File: src/rtl/cond_pkg.sv
// Shared definitions for branch resolution: condition codes, FSM states and
// the PC-relative branch target helper.
package cond_pkg;

    localparam int unsigned COND_W = 4;

    localparam logic [COND_W-1:0] COND_NOP = 4'd0;
    localparam logic [COND_W-1:0] COND_E   = 4'd1;
    localparam logic [COND_W-1:0] COND_NE  = 4'd2;
    localparam logic [COND_W-1:0] COND_L   = 4'd3;
    localparam logic [COND_W-1:0] COND_G   = 4'd4;
    localparam logic [COND_W-1:0] COND_LE  = 4'd5;
    localparam logic [COND_W-1:0] COND_GE  = 4'd6;
    localparam logic [COND_W-1:0] COND_J   = 4'd7;
    localparam logic [COND_W-1:0] COND_JR  = 4'd8;

    typedef enum logic [1:0] {
        ST_IDLE     = 2'd0,
        ST_REDIRECT = 2'd1,
        ST_FLUSH    = 2'd2
    } br_state_t;

    // pc + 4 + (sext(imm16) << 2), wrapping at 32 bits
    function automatic logic [31:0] branch_target(input logic [31:0] pc,
                                                  input logic [15:0] imm16);
        return pc + 32'd4 + {{14{imm16[15]}}, imm16, 2'b00};
    endfunction

endpackage

File: src/rtl/branch_cond_eval.sv
// Combinational condition evaluator: decides whether a decoded branch/jump is
// taken and flags codes that are no-ops.
module branch_cond_eval
    import cond_pkg::*;
(
    input  logic [COND_W-1:0] cond,
    input  logic [31:0]       rs_val,
    input  logic [31:0]       rt_val,
    output logic              take,
    output logic              is_nop
);

    logic rs_neg;
    logic rs_zero;

    assign rs_neg  = rs_val[31];
    assign rs_zero = (rs_val == 32'd0);

    always_comb begin
        take   = 1'b0;
        is_nop = 1'b0;
        case (cond)
            COND_E:  take = (rs_val == rt_val);
            COND_NE: take = (rs_val != rt_val);
            COND_L:  take = rs_neg;
            COND_G:  take = !rs_neg && !rs_zero;
            COND_LE: take = rs_neg || rs_zero;
            COND_GE: take = !rs_neg;
            COND_J:  take = 1'b1;
            COND_JR: take = 1'b1;
            default: is_nop = 1'b1;
        endcase
    end

endmodule

File: src/rtl/branch_resolve.sv
// Execute-stage branch resolution: evaluates the condition, issues a held
// redirect to fetch, then flushes younger stages for FLUSH_CYCLES cycles.
module branch_resolve
    import cond_pkg::*;
#(
    parameter int unsigned FLUSH_CYCLES = 2,
    parameter int unsigned CNT_W        = 16
) (
    input  logic              clk,
    input  logic              rst_n,
    input  logic              in_valid,
    output logic              in_ready,
    input  logic [COND_W-1:0] cond,
    input  logic [31:0]       inst,
    input  logic [31:0]       pc,
    input  logic [31:0]       rs_val,
    input  logic [31:0]       rt_val,
    output logic              redirect_valid,
    input  logic              redirect_ready,
    output logic [31:0]       redirect_pc,
    output logic              taken,
    output logic              flush,
    output logic [CNT_W-1:0]  br_count,
    output logic [CNT_W-1:0]  taken_count
);

    localparam int unsigned FC_W = 4;

    br_state_t   state;
    logic [FC_W-1:0] flush_cnt;

    logic        take;
    logic        is_nop;
    logic        accept;
    logic [31:0] pc_plus4;
    logic [31:0] target;
    logic        unused_inst;

    assign unused_inst = ^inst[31:26];

    branch_cond_eval u_eval (
        .cond   (cond),
        .rs_val (rs_val),
        .rt_val (rt_val),
        .take   (take),
        .is_nop (is_nop)
    );

    // in_ready is a pure decode of the state register
    assign in_ready = (state == ST_IDLE);
    assign accept   = in_valid && in_ready;
    assign pc_plus4 = pc + 32'd4;

    always_comb begin
        target = branch_target(pc, inst[15:0]);
        case (cond)
            COND_J:  target = {pc_plus4[31:28], inst[25:0], 2'b00};
            COND_JR: target = rs_val;
            default: ;
        endcase
    end

    always_ff @(posedge clk or negedge rst_n) begin
        if (!rst_n) begin
            state          <= ST_IDLE;
            flush_cnt      <= '0;
            redirect_valid <= 1'b0;
            redirect_pc    <= 32'd0;
            taken          <= 1'b0;
            flush          <= 1'b0;
            br_count       <= '0;
            taken_count    <= '0;
        end else begin
            case (state)
                ST_IDLE: begin
                    if (accept) begin
                        taken <= take;
                        if (!is_nop && (br_count != '1))
                            br_count <= br_count + CNT_W'(1);
                        if (take) begin
                            if (taken_count != '1)
                                taken_count <= taken_count + CNT_W'(1);
                            redirect_pc    <= target;
                            redirect_valid <= 1'b1;
                            state          <= ST_REDIRECT;
                        end
                    end
                end
                ST_REDIRECT: begin
                    // redirect_pc stays frozen until fetch takes it
                    if (redirect_ready) begin
                        redirect_valid <= 1'b0;
                        flush          <= 1'b1;
                        flush_cnt      <= FC_W'(FLUSH_CYCLES);
                        state          <= ST_FLUSH;
                    end
                end
                ST_FLUSH: begin
                    if (flush_cnt == FC_W'(1)) begin
                        flush <= 1'b0;
                        state <= ST_IDLE;
                    end else begin
                        flush_cnt <= flush_cnt - FC_W'(1);
                    end
                end
                default: state <= ST_IDLE;
            endcase
        end
    end

endmodule

File: config.mk
export PLATFORM = ihp-sg13g2
export DESIGN_NAME = branch_resolve
export DESIGN_NICKNAME = d
export VERILOG_FILES = /design/src/rtl/cond_pkg.sv /design/src/rtl/branch_cond_eval.sv /design/src/rtl/branch_resolve.sv
export SDC_FILE = /design/constraint.sdc
export NUM_CORES = 1
export LEC_CHECK = 0
export ABC_CLOCK_PERIOD_IN_PS = 4000
export BUFFER_PORTS_ARGS = -buffer_cell sg13g2_buf_4
export CORE_ASPECT_RATIO = 1.4
export CORE_MARGIN = 20
export CORE_UTILIZATION = 56
export DETAILED_ROUTE_END_ITERATION = 12
export GPL_TIMING_DRIVEN = 0
export PLACE_DENSITY = 0.83
export SLEW_MARGIN = 20
export SYNTH_ARGS = -nofsm -noshare
export SYNTH_HDL_FRONTEND = slang
export SYNTH_SLANG_ARGS = --single-unit
File: constraint.sdc
create_clock -name clk -period 4 [get_ports clk]
set_input_delay 1.2 -clock clk [delete_from_list [all_inputs] [get_ports clk]]
set_output_delay 1.2 -clock clk [all_outputs]
set_load 0.02 [all_outputs]
Word level (Yosys, flattened, before mapping)
Cells that the tools add are included. W data, S select, Z words.

Register bits: 73. Input bits: 136. Output and inout bits: 68. Word-level logic and storage cells: 70.

Add/subtract/negate cells: 5. Eq/ne operators: 20. Multiplexer cells: 17. Reduce and logical (&&, ||, !) cells: 20.

Operator list (number): $pmux W32 S2 (1); $add A16 B1 Y16 const B (2); $add A32 B3 Y32 const B (1); $add A32 B32 Y32 (1); $eq A32 B32 Y1 (1); $logic_not A32 Y1 (1); $ne A16 B16 Y1 const B (2); $ne A32 B32 Y1 (1); $eq A4 B3 Y1 const B (4); $reduce_and A3 Y1 (4); $reduce_and A4 Y1 (3); $eq A4 B1 Y1 const B (2); $eq A4 B2 Y1 const B (2); $mux W2 (4); $mux W4 (2); $pmux W4 S2 (1); $reduce_or A8 Y1 (1); $pmux W1 S7 (1); $ne A2 B2 Y1 const B (3); $pmux W2 S3 (1); $mux W1 (5); $eq A4 B4 Y1 const B (1); $ne A2 B1 Y1 const B (2); $pmux W1 S2 (2); other kinds (10) (14).

Depth between registers and ports, before layout
Gate-level depths: netlist of run 1.

Depth after elaboration: 7. Depth in mapped cells: 18. Gate-level depth less buffers: 13.

Modules after synthesis
A second synthesis of run 1 with hierarchy kept.

Cell total of the unflattened synthesis: 915. Area, all modules: 12333.1 sq um.

By module, submodules not included: branch_resolve (instances 1, cells each 843, area an instance 11418.7 sq um, sequential area each 3576.2 sq um); branch_cond_eval (instances 1, cells each 72, area an instance 914.4 sq um, sequential area each 0.0 sq um).

Worst setup path before layout of run 1
OpenSTA, ideal clock, no wires.

Path type: input to register. Start point: in pc[3]. End point: reg redirect_pc[31]. Library setup time: 0.128 ns. Data arrival time: 3.131 ns. Required time: 3.872 ns. Setup slack: 0.741 ns. Stages on the path: 17. Buffers on the path: 4. Path through: buf_4 -> nand4_1 -> buf_4 -> nor3_1 -> a221oi_1 -> buf_2 -> a21o_1 -> a221oi_1 -> a221oi_1 -> a21o_1 -> a21o_2 -> a221oi_1 -> buf_4 -> mux2_1 -> o21ai_1 -> nand3_1 -> a22oi_1.

Cells in the longest elaborated chain, start to end: 3.

RTL lines: start, declared (RTL line branch_resolve.sv:15) `input logic [31:0] pc,`; $add A32 B3 Y32 (*) (RTL line cond_pkg.sv:26, branch_resolve.sv:52); $add A32 B32 Y32 (RTL line cond_pkg.sv:26) `return pc + 32'd4 + {{14{imm16[15]}}, imm16, 2'b00};`; $pmux W32 S2 (*) (RTL line branch_resolve.sv:56) `case (cond)`; end signal, assigned (RTL line branch_resolve.sv:83) `redirect_pc <= target;`; end, declared (RTL line branch_resolve.sv:20) `output logic [31:0] redirect_pc,`.

Every way passes the cells marked *; elsewhere a longest branch is shown, timed or not. A chain may end at the register's enable or synchronous reset.

Final worst setup path of run 1
Start point: in pc[4]. End point: reg redirect_pc[30].

The elaborated chain is that of the path after synthesis.

==> results of run 1 <==
-- cell usage in the layout, fill, tap and decap left out, types with 8 or more instances in the layout --
master,n
dfrbpq_1,73
buf_1,107
inv_1,53
nand2_1,85
a22oi_1,35
buf_4,168
nor2_1,65
and2_1,19
nand4_1,12
nand2b_1,12
xor2_1,52
buf_8,10
or4_1,8
and3_1,9
o21ai_1,90
buf_2,14
a21o_1,25
nor2b_1,13
and4_1,8
nand3_1,43
nor3_1,17
or2_1,9
buf_16,16
nor4_1,27
mux2_1,23
xnor2_1,65
a21oi_1,55
a221oi_1,28
-- registers in the layout, summed over array words and instances (netlist names) --
register and cells:
taken 1, br_count 16, flush_cnt 4, redirect_valid 1, redirect_pc 32, flush 1
taken_count 16, state 2
-- critical path, delay by kind of cell --
family / cells / cell delay (ns)
and+or+nand+nor: 4 / 0.96
muxes: 3 / 0.49
buffers and inverters: 7 / 0.80
AOI/OAI and AO/OA: 4 / 0.39
-- area by class of cell --
cell class,instances,share of cell area
Multi-Input combinational cell,718,0.485
Timing Repair Buffer,215,0.172
Clock buffer,17,0.0472
Clock inverter,7,0.00240
Inverter,46,0.0158
Buffer,83,0.0525
Sequential cell,73,0.225
-- final timing paths --
path	startpoint	endpoint	slack, ns	depth (start not counted)
min	redirect_pc[0]	redirect_pc[0]	0.30	2
min in group asynchronous	rst_n	redirect_pc[27]	1.46	3
max in group asynchronous	rst_n	br_count[14]	2.12	4
min reg2reg	redirect_pc[0]	redirect_pc[0]	0.30	2
max reg2reg	taken_count[0]	taken_count[3]	1.80	11
max	pc[4]	redirect_pc[30]	0.32	18
-- metrics by stage --
step	power (mW)	cell area [um2]
2_1_floorplan	1.90	12400
3_3_place_gp	2.35	14700
3_5_place_dp	2.39	15100
4_1_cts	3.26	15900
5_1_grt	3.39	15900
6_report	3.25	15900
-- per-layer routing --
metal / share of wire / up-vias
Metal1: - / 3757
Metal2: 0.49 / 3573
Metal3: 0.46 / 302
Metal4: 0.054 / 13
Metal5: 0.0032 / -
-- power breakdown --
part	switching (mW)	internal, mW
sequential	0.123	1.32
combinational	0.494	0.462
clock	0.254	0.603
-- kinds of logic after synthesis --
family	count (synthesis)
simple gates	342
flops	73
mux	23
buf+inv	129
compound gates	236
xor+xnor	117
-- Yosys cell counts, drive strengths merged (8+ instances only) --
master	n	share of area
a21o	27	0.028
a21oi	56	0.042
a221oi	28	0.033
a22oi	35	0.031
and2	19	0.014
and3	9	0.0093
and4	8	0.0094
buf	83	0.067
dfrbpq	73	0.29
inv	46	0.020
mux2	23	0.034
nand2	87	0.052
nand2b	12	0.0088
nand3	43	0.032
nand4	12	0.011
nor2	66	0.039
nor2b	14	0.011
nor3	19	0.015
nor4	31	0.031
o21ai	90	0.066
or2	9	0.0066
or4	8	0.0094
xnor2	65	0.076
xor2	52	0.061
==> impl_metrics.tcl, run 1 <==
set metrics [dict create \
    synth_comb_area_leader "simple AND/OR/NAND/NOR gates" \
    violations "fanout limit" \
    via_per_inst 6.60 \
    synth_area_mm2 0.0124 \
    nWellTaps 0 \
    grt_pass1_vias 7434 \
    multi_input_area_mm2 0.00769 \
    post-cts-setup-buffers 0 \
    port_buffers 160 \
    max_cap_violations 0 \
    rsz0062_at_grt "false" \
    cts_sinks 73 \
    synth_mux_area_frac 0.0338 \
    top_usage_layer "Metal2" \
    route.metal3.wl_um 16300 \
    nFillCells 993 \
    vdd_ir_drop_max_uv 7930 \
    holdCritPathClass "register to register" \
    routed_wl_um 35800 \
    critPathSlowestCell "nor4_1" \
    critPathArrivalTime_ns 3.86 \
    drv_fanout 1 \
    antenna_found_initial 0 \
    powerDensity_mw_per_mm2 205 \
    synth_fp_nets 1056 \
    drc 0 \
    path_cells "buf_8, buf_1, nand4_1, buf_4, buf_4, buf_1, nor4_1, and3_1, mux2_1, a22oi_1, a21o_1, buf_1, inv_1, nand2_2, mux2_1, mux2_1, a21oi_1, a21o_1" \
    pre_cts_ws_ns 0.0626 \
    syn_inst 920 \
    path_max_fanout 8 \
    grt_pass1_wl_um 53700 \
    cp-end-kind "register" \
    n_antenna_cell 0 \
    h-tree-depth 4 \
    synth_cell_types 36 \
    worstSetupPathType "input pin to register" \
    ys_seq_area_frac 0.290 \
    root_buffer "buf_8" \
    dr.pass1.iters 5 \
    first_iter_violations 719 \
    worstMarginPinSlew_ns 0.542 \
    period_minus_slack_ns 3.68 \
    die_w_um 166 \
    grt_max_degree 17 \
    core_mm2 0.0213 \
    grt_use_metal2 0.337 \
    clkTransAtPathRegs_ns 0.03 \
    cts.hold.buffers_added 0 \
    holdWs_ns 0.296 \
    cts_made_buffers 17 \
    synth_top_flop_cell "dfrbpq_1" \
    setup_tns_ns 0 \
    ios 204 \
    grt.total_usage 0.135 \
    overflow 0 \
    final_core_util 0.744 \
    setup_viol 0 \
    cts_resized 0 \
    stdcell_count 1159 \
    dp_hpwl_um 29600 \
    ys_seq_elements 73 \
    floorplan.die_area_mm2 0.0357 \
    start_kind "input pin" \
    cts_tree "built" \
    metal2_length_um 17400 \
    wl_metal4_um 1940 \
    vias 7645 \
    drive_gt1_frac 0.191 \
    yosys_warnings 1 \
    place_congestion 0.592 \
    grt_util_metal3 0.214 \
    synth-compound-area-share 0.199 \
    skew_ns 0.00992 \
    placementRows 45 \
    fin_nets 1290 \
    critical_path.max_stage_delay_ns 0.50 \
    leakagePower_nw 456 \
    synthSimpleGateAreaFrac 0.252 \
    synth_xor_area_frac 0.138 \
    drv_slew 0 \
    die_h_um 216 \
    postRouteAntennaNets 0 \
    syn-mean-instance-area_um2 13.4 \
    fmax_mhz 272 \
    placed_cells 1135 \
    slew-limit-headroom 0.784 \
    clock_path_buffers 2 \
    hold_viol 0 \
    initial_core_util 0.580 \
    post_drt_wl_per_cell_um 30.9 \
    post-route-period-util 0.920 \
    finalWorstSetupSlack_ns 0.322 \
    insertion_delay_ns 0.30 \
    required_ns 4.18 \
    syn2layout_area_growth_pct 28.4 \
    grt_util_metal4 0.00266 \
    seq_area_mm2 0.00358 \
    outcome "finished with violations" \
]
(Power assumes the default switching activity.)
==> inputs of run 2 (changes only) <==
--- a/config.mk
+++ b/config.mk
@@ -5,14 +5,14 @@
 export SDC_FILE = /design/constraint.sdc
 export NUM_CORES = 1
 export LEC_CHECK = 0
-export ABC_CLOCK_PERIOD_IN_PS = 4000
+export ABC_CLOCK_PERIOD_IN_PS = 3200
 export BUFFER_PORTS_ARGS = -buffer_cell sg13g2_buf_4
 export CORE_ASPECT_RATIO = 1.4
 export CORE_MARGIN = 20
-export CORE_UTILIZATION = 56
+export CORE_UTILIZATION = 50
 export DETAILED_ROUTE_END_ITERATION = 12
 export GPL_TIMING_DRIVEN = 0
-export PLACE_DENSITY = 0.83
+export PLACE_DENSITY = 0.76
 export SLEW_MARGIN = 20
 export SYNTH_ARGS = -nofsm -noshare
 export SYNTH_HDL_FRONTEND = slang
==> constraint.sdc (replaced) <==
create_clock -name clk -period 3.2 [get_ports clk]
set_input_delay 0.96 -clock clk [delete_from_list [all_inputs] [get_ports clk]]
set_output_delay 0.96 -clock clk [all_outputs]
set_load 0.02 [all_outputs]
==> run 2 against run 1 <==
Effect of this change: global-route usage down 1.1 points; critical path depth up 11; design area grew 2.7%; cell count rose by 3.5%; sequential power increased by 24%; combinational power is 28% higher; the flow still finishes with violations (fanout limit); clock skew is 0.0029 ns lower; largest cell class unchanged; critical endpoint is now redirect_pc[11].
==> impl_metrics.tcl, run 2 (synthesis results as in run 1) <==
set metrics [dict create \
    n_antenna_cell 0 \
    required_ns 3.38 \
    worstMarginPinSlew_ns 0.368 \
    powerDensity_mw_per_mm2 250 \
    placementRows 48 \
    top_usage_layer "Metal2" \
    drv_slew 0 \
    crit_top_cell "buf_1" \
    critical_path.max_stage_delay_ns 0.13 \
    post-route-period-util 0.977 \
    cts_sinks 73 \
    mostFrequentLayoutCells "buf_4 (173), buf_1 (134), o21ai_1 (90)" \
    drc 0 \
    antenna_found_initial 0 \
    leakagePower_nw 602 \
    dr.pass1.iters 5 \
    core_mm2 0.0240 \
    dp_hpwl_um 30500 \
    max_cap_violations 0 \
    die_h_um 226 \
    top_regs "redirect_pc x32, br_count x16, taken_count x16" \
    die_w_um 173 \
    reg2reg_depth 11 \
    initial_core_util 0.514 \
    cts.hold.buffers_added 0 \
    path_max_fanout 8 \
    post_drt_wl_per_cell_um 30.7 \
    grt_util_metal3 0.186 \
    drive_gt1_frac 0.203 \
    holdCritPathClass "register to register" \
    slew-limit-headroom 0.853 \
    via_per_inst 6.44 \
    postRouteAntennaNets 0 \
    grt_pass1_vias 7514 \
    drv_fanout 1 \
    nFillCells 1224 \
    root_buffer "buf_8" \
    grt_pass1_wl_um 54600 \
    cp_top_family "buffers and inverters" \
    syn2layout_area_growth_pct 31.9 \
    grt_util_metal4 0.00443 \
    floorplan.die_area_mm2 0.0391 \
    grt_max_degree 17 \
    largest_reg_flops 32 \
    cts_tree "built" \
    violations "fanout limit" \
    outcome "finished with violations" \
    setup_viol 0 \
    worstSetupPathType "input pin to register" \
    overflow 0 \
    top_register "redirect_pc" \
    vdd_ir_drop_max_uv 11700 \
    period_minus_slack_ns 3.13 \
    cp-end-kind "register" \
    critPathArrivalTime_ns 3.30 \
    rsz0062_at_grt "false" \
    grt_use_metal2 0.326 \
    cts_made_buffers 17 \
    clkTransAtPathRegs_ns 0.03 \
    fin_nets 1330 \
    place_congestion 0.611 \
    final_core_util 0.678 \
    power_mw 4.07 \
    ios 204 \
    skew_ns 0.00701 \
    clock_path_buffers 2 \
    grt.total_usage 0.125 \
    h-tree-depth 4 \
    nWellTaps 0 \
    port_buffers 160 \
    whs_path_depth 2 \
    insertion_delay_ns 0.29 \
    cp.depth 29 \
    critPathSlowestCell "o21ai_1" \
    final_common_cell "buf_4" \
    fmax_mhz 320 \
    first_iter_violations 543 \
    start_kind "input pin" \
    hold_viol 0 \
    path_buf_inv 20 \
    vias 7722 \
    routed_wl_um 36900 \
]
## run 2: area by class of cell
type,instances,area [um2],share of cell area
multi-input cells,718,7750,0.476
flip-flops and latches,73,3580,0.220
repair buffers,255,3090,0.190
plain buffers,83,833,0.0511
clock buffers,17,749,0.0460
inverters,46,250,0.0154
clock inverters,7,38.1,0.00234
## run 2: path summary, 6_finish.rpt
path / from / end / slack [ns]
min in group asynchronous: rst_n / redirect_pc[7] / 1.22
worst max-delay path: pc[7] / redirect_pc[11] / 0.07
worst min register to register: redirect_pc[2] / redirect_pc[2] / 0.28
worst max register to register: taken_count[0] / taken_count[10] / 1.22
max in group asynchronous: rst_n / br_count[14] / 1.62
worst min-delay path: redirect_pc[2] / redirect_pc[2] / 0.28
## run 2: worst min-delay path, stage by stage (launching register included)
cell and delay [ns]:
dfrbpq_1 0.18, nand2_1 0.04, o21ai_1 0.04
## run 2: what timing repair did
item / 4_1_cts / 5_1_grt
resized for setup: 8 / 19
pin swaps: 4 / 14
setup endpoints to repair: 13 / 10
setup buffers: 20 / 20
endpoints found under the hold margin: 0 / 0
## run 2: through the flow
stage          setup TNS, ns  setup slack [ns]  area, um2  hold slack [ns]  cells
4_1_cts                    0            0.0143      16000            0.288   1179
3_5_place_dp           -5.98            -0.500      15100            0.279   1135
2_1_floorplan              0             0.181      12400            0.289    920
6_report                   0            0.0723      16300            0.284   1199
3_3_place_gp           -1.70            -0.203      14700            0.275   1080
5_1_grt                    0          0.000624      16300            0.300   1199
## run 2: routing by layer
layer   part of all wire  routed length (um)
Metal5            0.0010                  37
Metal4             0.065                2390
Metal3              0.42               15600
Metal2              0.51               18900
## run 2: power breakdown
group          switching [mW]  internal, mW  total, mW
Sequential              0.142          1.64       1.79
Clock                   0.315         0.753       1.07
Combinational           0.624         0.594       1.22
Total                    1.08          2.99       4.07
==> inputs of run 3 (changes only) <==
--- a/config.mk
+++ b/config.mk
@@ -9,10 +9,10 @@
 export BUFFER_PORTS_ARGS = -buffer_cell sg13g2_buf_4
 export CORE_ASPECT_RATIO = 1.4
 export CORE_MARGIN = 20
-export CORE_UTILIZATION = 50
+export CORE_UTILIZATION = 25
 export DETAILED_ROUTE_END_ITERATION = 12
 export GPL_TIMING_DRIVEN = 0
-export PLACE_DENSITY = 0.76
+export PLACE_DENSITY = 0.41
 export SLEW_MARGIN = 20
 export SYNTH_ARGS = -nofsm -noshare
 export SYNTH_HDL_FRONTEND = slang
==> constraint.sdc (replaced) <==
create_clock -name clk -period 3.2 [get_ports clk]
set_input_delay 0.16 -clock clk [delete_from_list [all_inputs] [get_ports clk]]
set_output_delay 0.16 -clock clk [all_outputs]
set_load 0.02 [all_outputs]
==> run 3 against run 2 <==
Effect of this change: utilization down 35 points; critical path type unchanged; the flow still finishes with violations (fanout limit); fmax up 14%; design area down 2.6%; die area up 77%; critical path depth down 11; clock skew down 0.0014 ns; global-route usage down 4.2 points; total power up 0.76%.
==> impl_metrics.tcl, run 3 (synthesis results as in run 1) <==
set metrics [dict create \
    path_max_fanout 8 \
    violations "fanout limit" \
    drv_slew 0 \
    n_antenna_cell 0 \
    dr.pass1.iters 4 \
    fin_nets 1291 \
    vias 7264 \
    clkPwrFrac 0.267 \
    drv_fanout 1 \
    routed_wl_um 43800 \
    skew_ns 0.00562 \
    cts_resized 0 \
    setup_tns_ns 0 \
    finalWorstSetupSlack_ns 0.458 \
    mostFrequentLayoutCells "buf_4 (168), buf_1 (108), o21ai_1 (90)" \
    powerDensity_mw_per_mm2 259 \
    ios 204 \
    place_area_mm2 0.0151 \
    cp-end-kind "register" \
    period_minus_slack_ns 2.74 \
    drc 0 \
    rsz0062_at_grt "false" \
    insertion_delay_ns 0.29 \
    floorplan.die_area_mm2 0.0690 \
    nWellTaps 0 \
    post_drt_wl_per_cell_um 37.8 \
    post-cts-setup-buffers 0 \
    worstMarginPinSlew_ns 0.593 \
    holdCritPathClass "input pin to register" \
    nFillCells 3300 \
    dp_hpwl_um 37800 \
    max_cap_violations 0 \
    place_congestion 0.506 \
    drive_gt1_frac 0.191 \
    start_kind "input pin" \
    p_int_mw 2.98 \
    required_ns 3.38 \
    grt_max_degree 17 \
    grt_pass1_wl_um 61700 \
    grt_pass1_vias 7551 \
    switching_share 0.274 \
    top_register "redirect_pc" \
    outcome "finished with violations" \
    top_regs "redirect_pc x32, br_count x16, taken_count x16" \
    vdd_ir_drop_max_uv 3230 \
    leakagePower_nw 2100 \
    p_sw_mw 1.13 \
    clkTransAtPathRegs_ns 0.03 \
    hold_viol 0 \
    root_buffer "buf_8" \
    slew-limit-headroom 0.764 \
    cts_tree "built" \
    combPwrFrac 0.298 \
    overflow 0 \
    seq_area_mm2 0.00358 \
    postRouteAntennaNets 0 \
    h-tree-depth 4 \
    setup_viol 0 \
    clock_path_buffers 2 \
    regToRegSetupSlack_ns 1.21 \
    die_h_um 303 \
    cts.hold.buffers_added 0 \
    syn2layout_area_growth_pct 28.5 \
    grt.total_usage 0.0827 \
    antenna_found_initial 0 \
    core_mm2 0.0482 \
    pre_cts_ws_ns 0.137 \
    initial_core_util 0.256 \
    port_buffers 160 \
    via_per_inst 6.26 \
    fmax_mhz 365 \
    post-route-period-util 0.857 \
    cts_sinks 73 \
    largest_reg_flops 32 \
    die_w_um 228 \
    final_cell_area_mm2 0.0159 \
    final_common_cell "buf_4" \
    placementRows 68 \
    multi_input_area_mm2 0.00769 \
    holdWs_ns 0.0290 \
    pwr-share-seq 0.435 \
    worstSetupPathType "input pin to register" \
    cts_made_buffers 17 \
    critPathArrivalTime_ns 2.92 \
    first_iter_violations 398 \
]
## run 3: worst paths after layout
check,from,cells after the start,endpoint
worst min-delay path,redirect_ready,2,state[0]
worst max-delay path,pc[4],18,redirect_pc[30]
worst min register to register,redirect_pc[6],2,redirect_pc[6]
min in group asynchronous,rst_n,2,redirect_pc[15]
max in group asynchronous,rst_n,4,redirect_pc[13]
worst max register to register,taken_count[0],11,taken_count[3]
## run 3: power groups by stage
| stage | Clock [mW] | Combinational (mW) | Sequential, mW |
|---|---|---|---|
| 6_report | 1.10 | 1.22 | 1.78 |
| 3_5_place_dp | 0 | 1.24 | 1.80 |
| 5_1_grt | 1.15 | 1.33 | 1.81 |
| 2_1_floorplan | 0 | 0.465 | 1.91 |
| 3_3_place_gp | 0 | 1.22 | 1.79 |
| 4_1_cts | 1.11 | 1.25 | 1.79 |
## run 3: per-stage QoR
step                utilization  instances  total power [mW]
floorplan                     -        920              2.37
global placement          0.304       1080              3.02
detailed placement        0.313       1136              3.04
CTS                       0.329       1160              4.15
global route              0.329       1160              4.30
finish                    0.329       1160              4.10
## run 3: layer usage
metal	wire, um	GRT usage	vias to the layer above
Metal5	0	0	-
Metal4	927	0.00330	0
Metal1	-	-	3756
Metal3	17700	0.118	94
Metal2	25200	0.219	3414
## run 3: worst max-delay path, cell delays in order
cell and delay, ns:
buf_8 0.05, buf_1 0.15, nand4_1 0.15, buf_4 0.13
buf_4 0.09, buf_1 0.17, nor4_1 0.54, and3_1 0.27
mux2_1 0.17, a22oi_1 0.10, a21o_1 0.11, buf_1 0.15
inv_1 0.08, nand2_2 0.06, mux2_1 0.19, mux2_1 0.14
a21oi_1 0.08, a21o_1 0.12
## run 3: cell type report
class,instances,area share
Inverter,46,0.0158
Multi-Input combinational cell,718,0.485
Clock buffer,17,0.0472
Clock inverter,7,0.00240
Timing Repair Buffer,216,0.172
Buffer,83,0.0525
Sequential cell,73,0.225
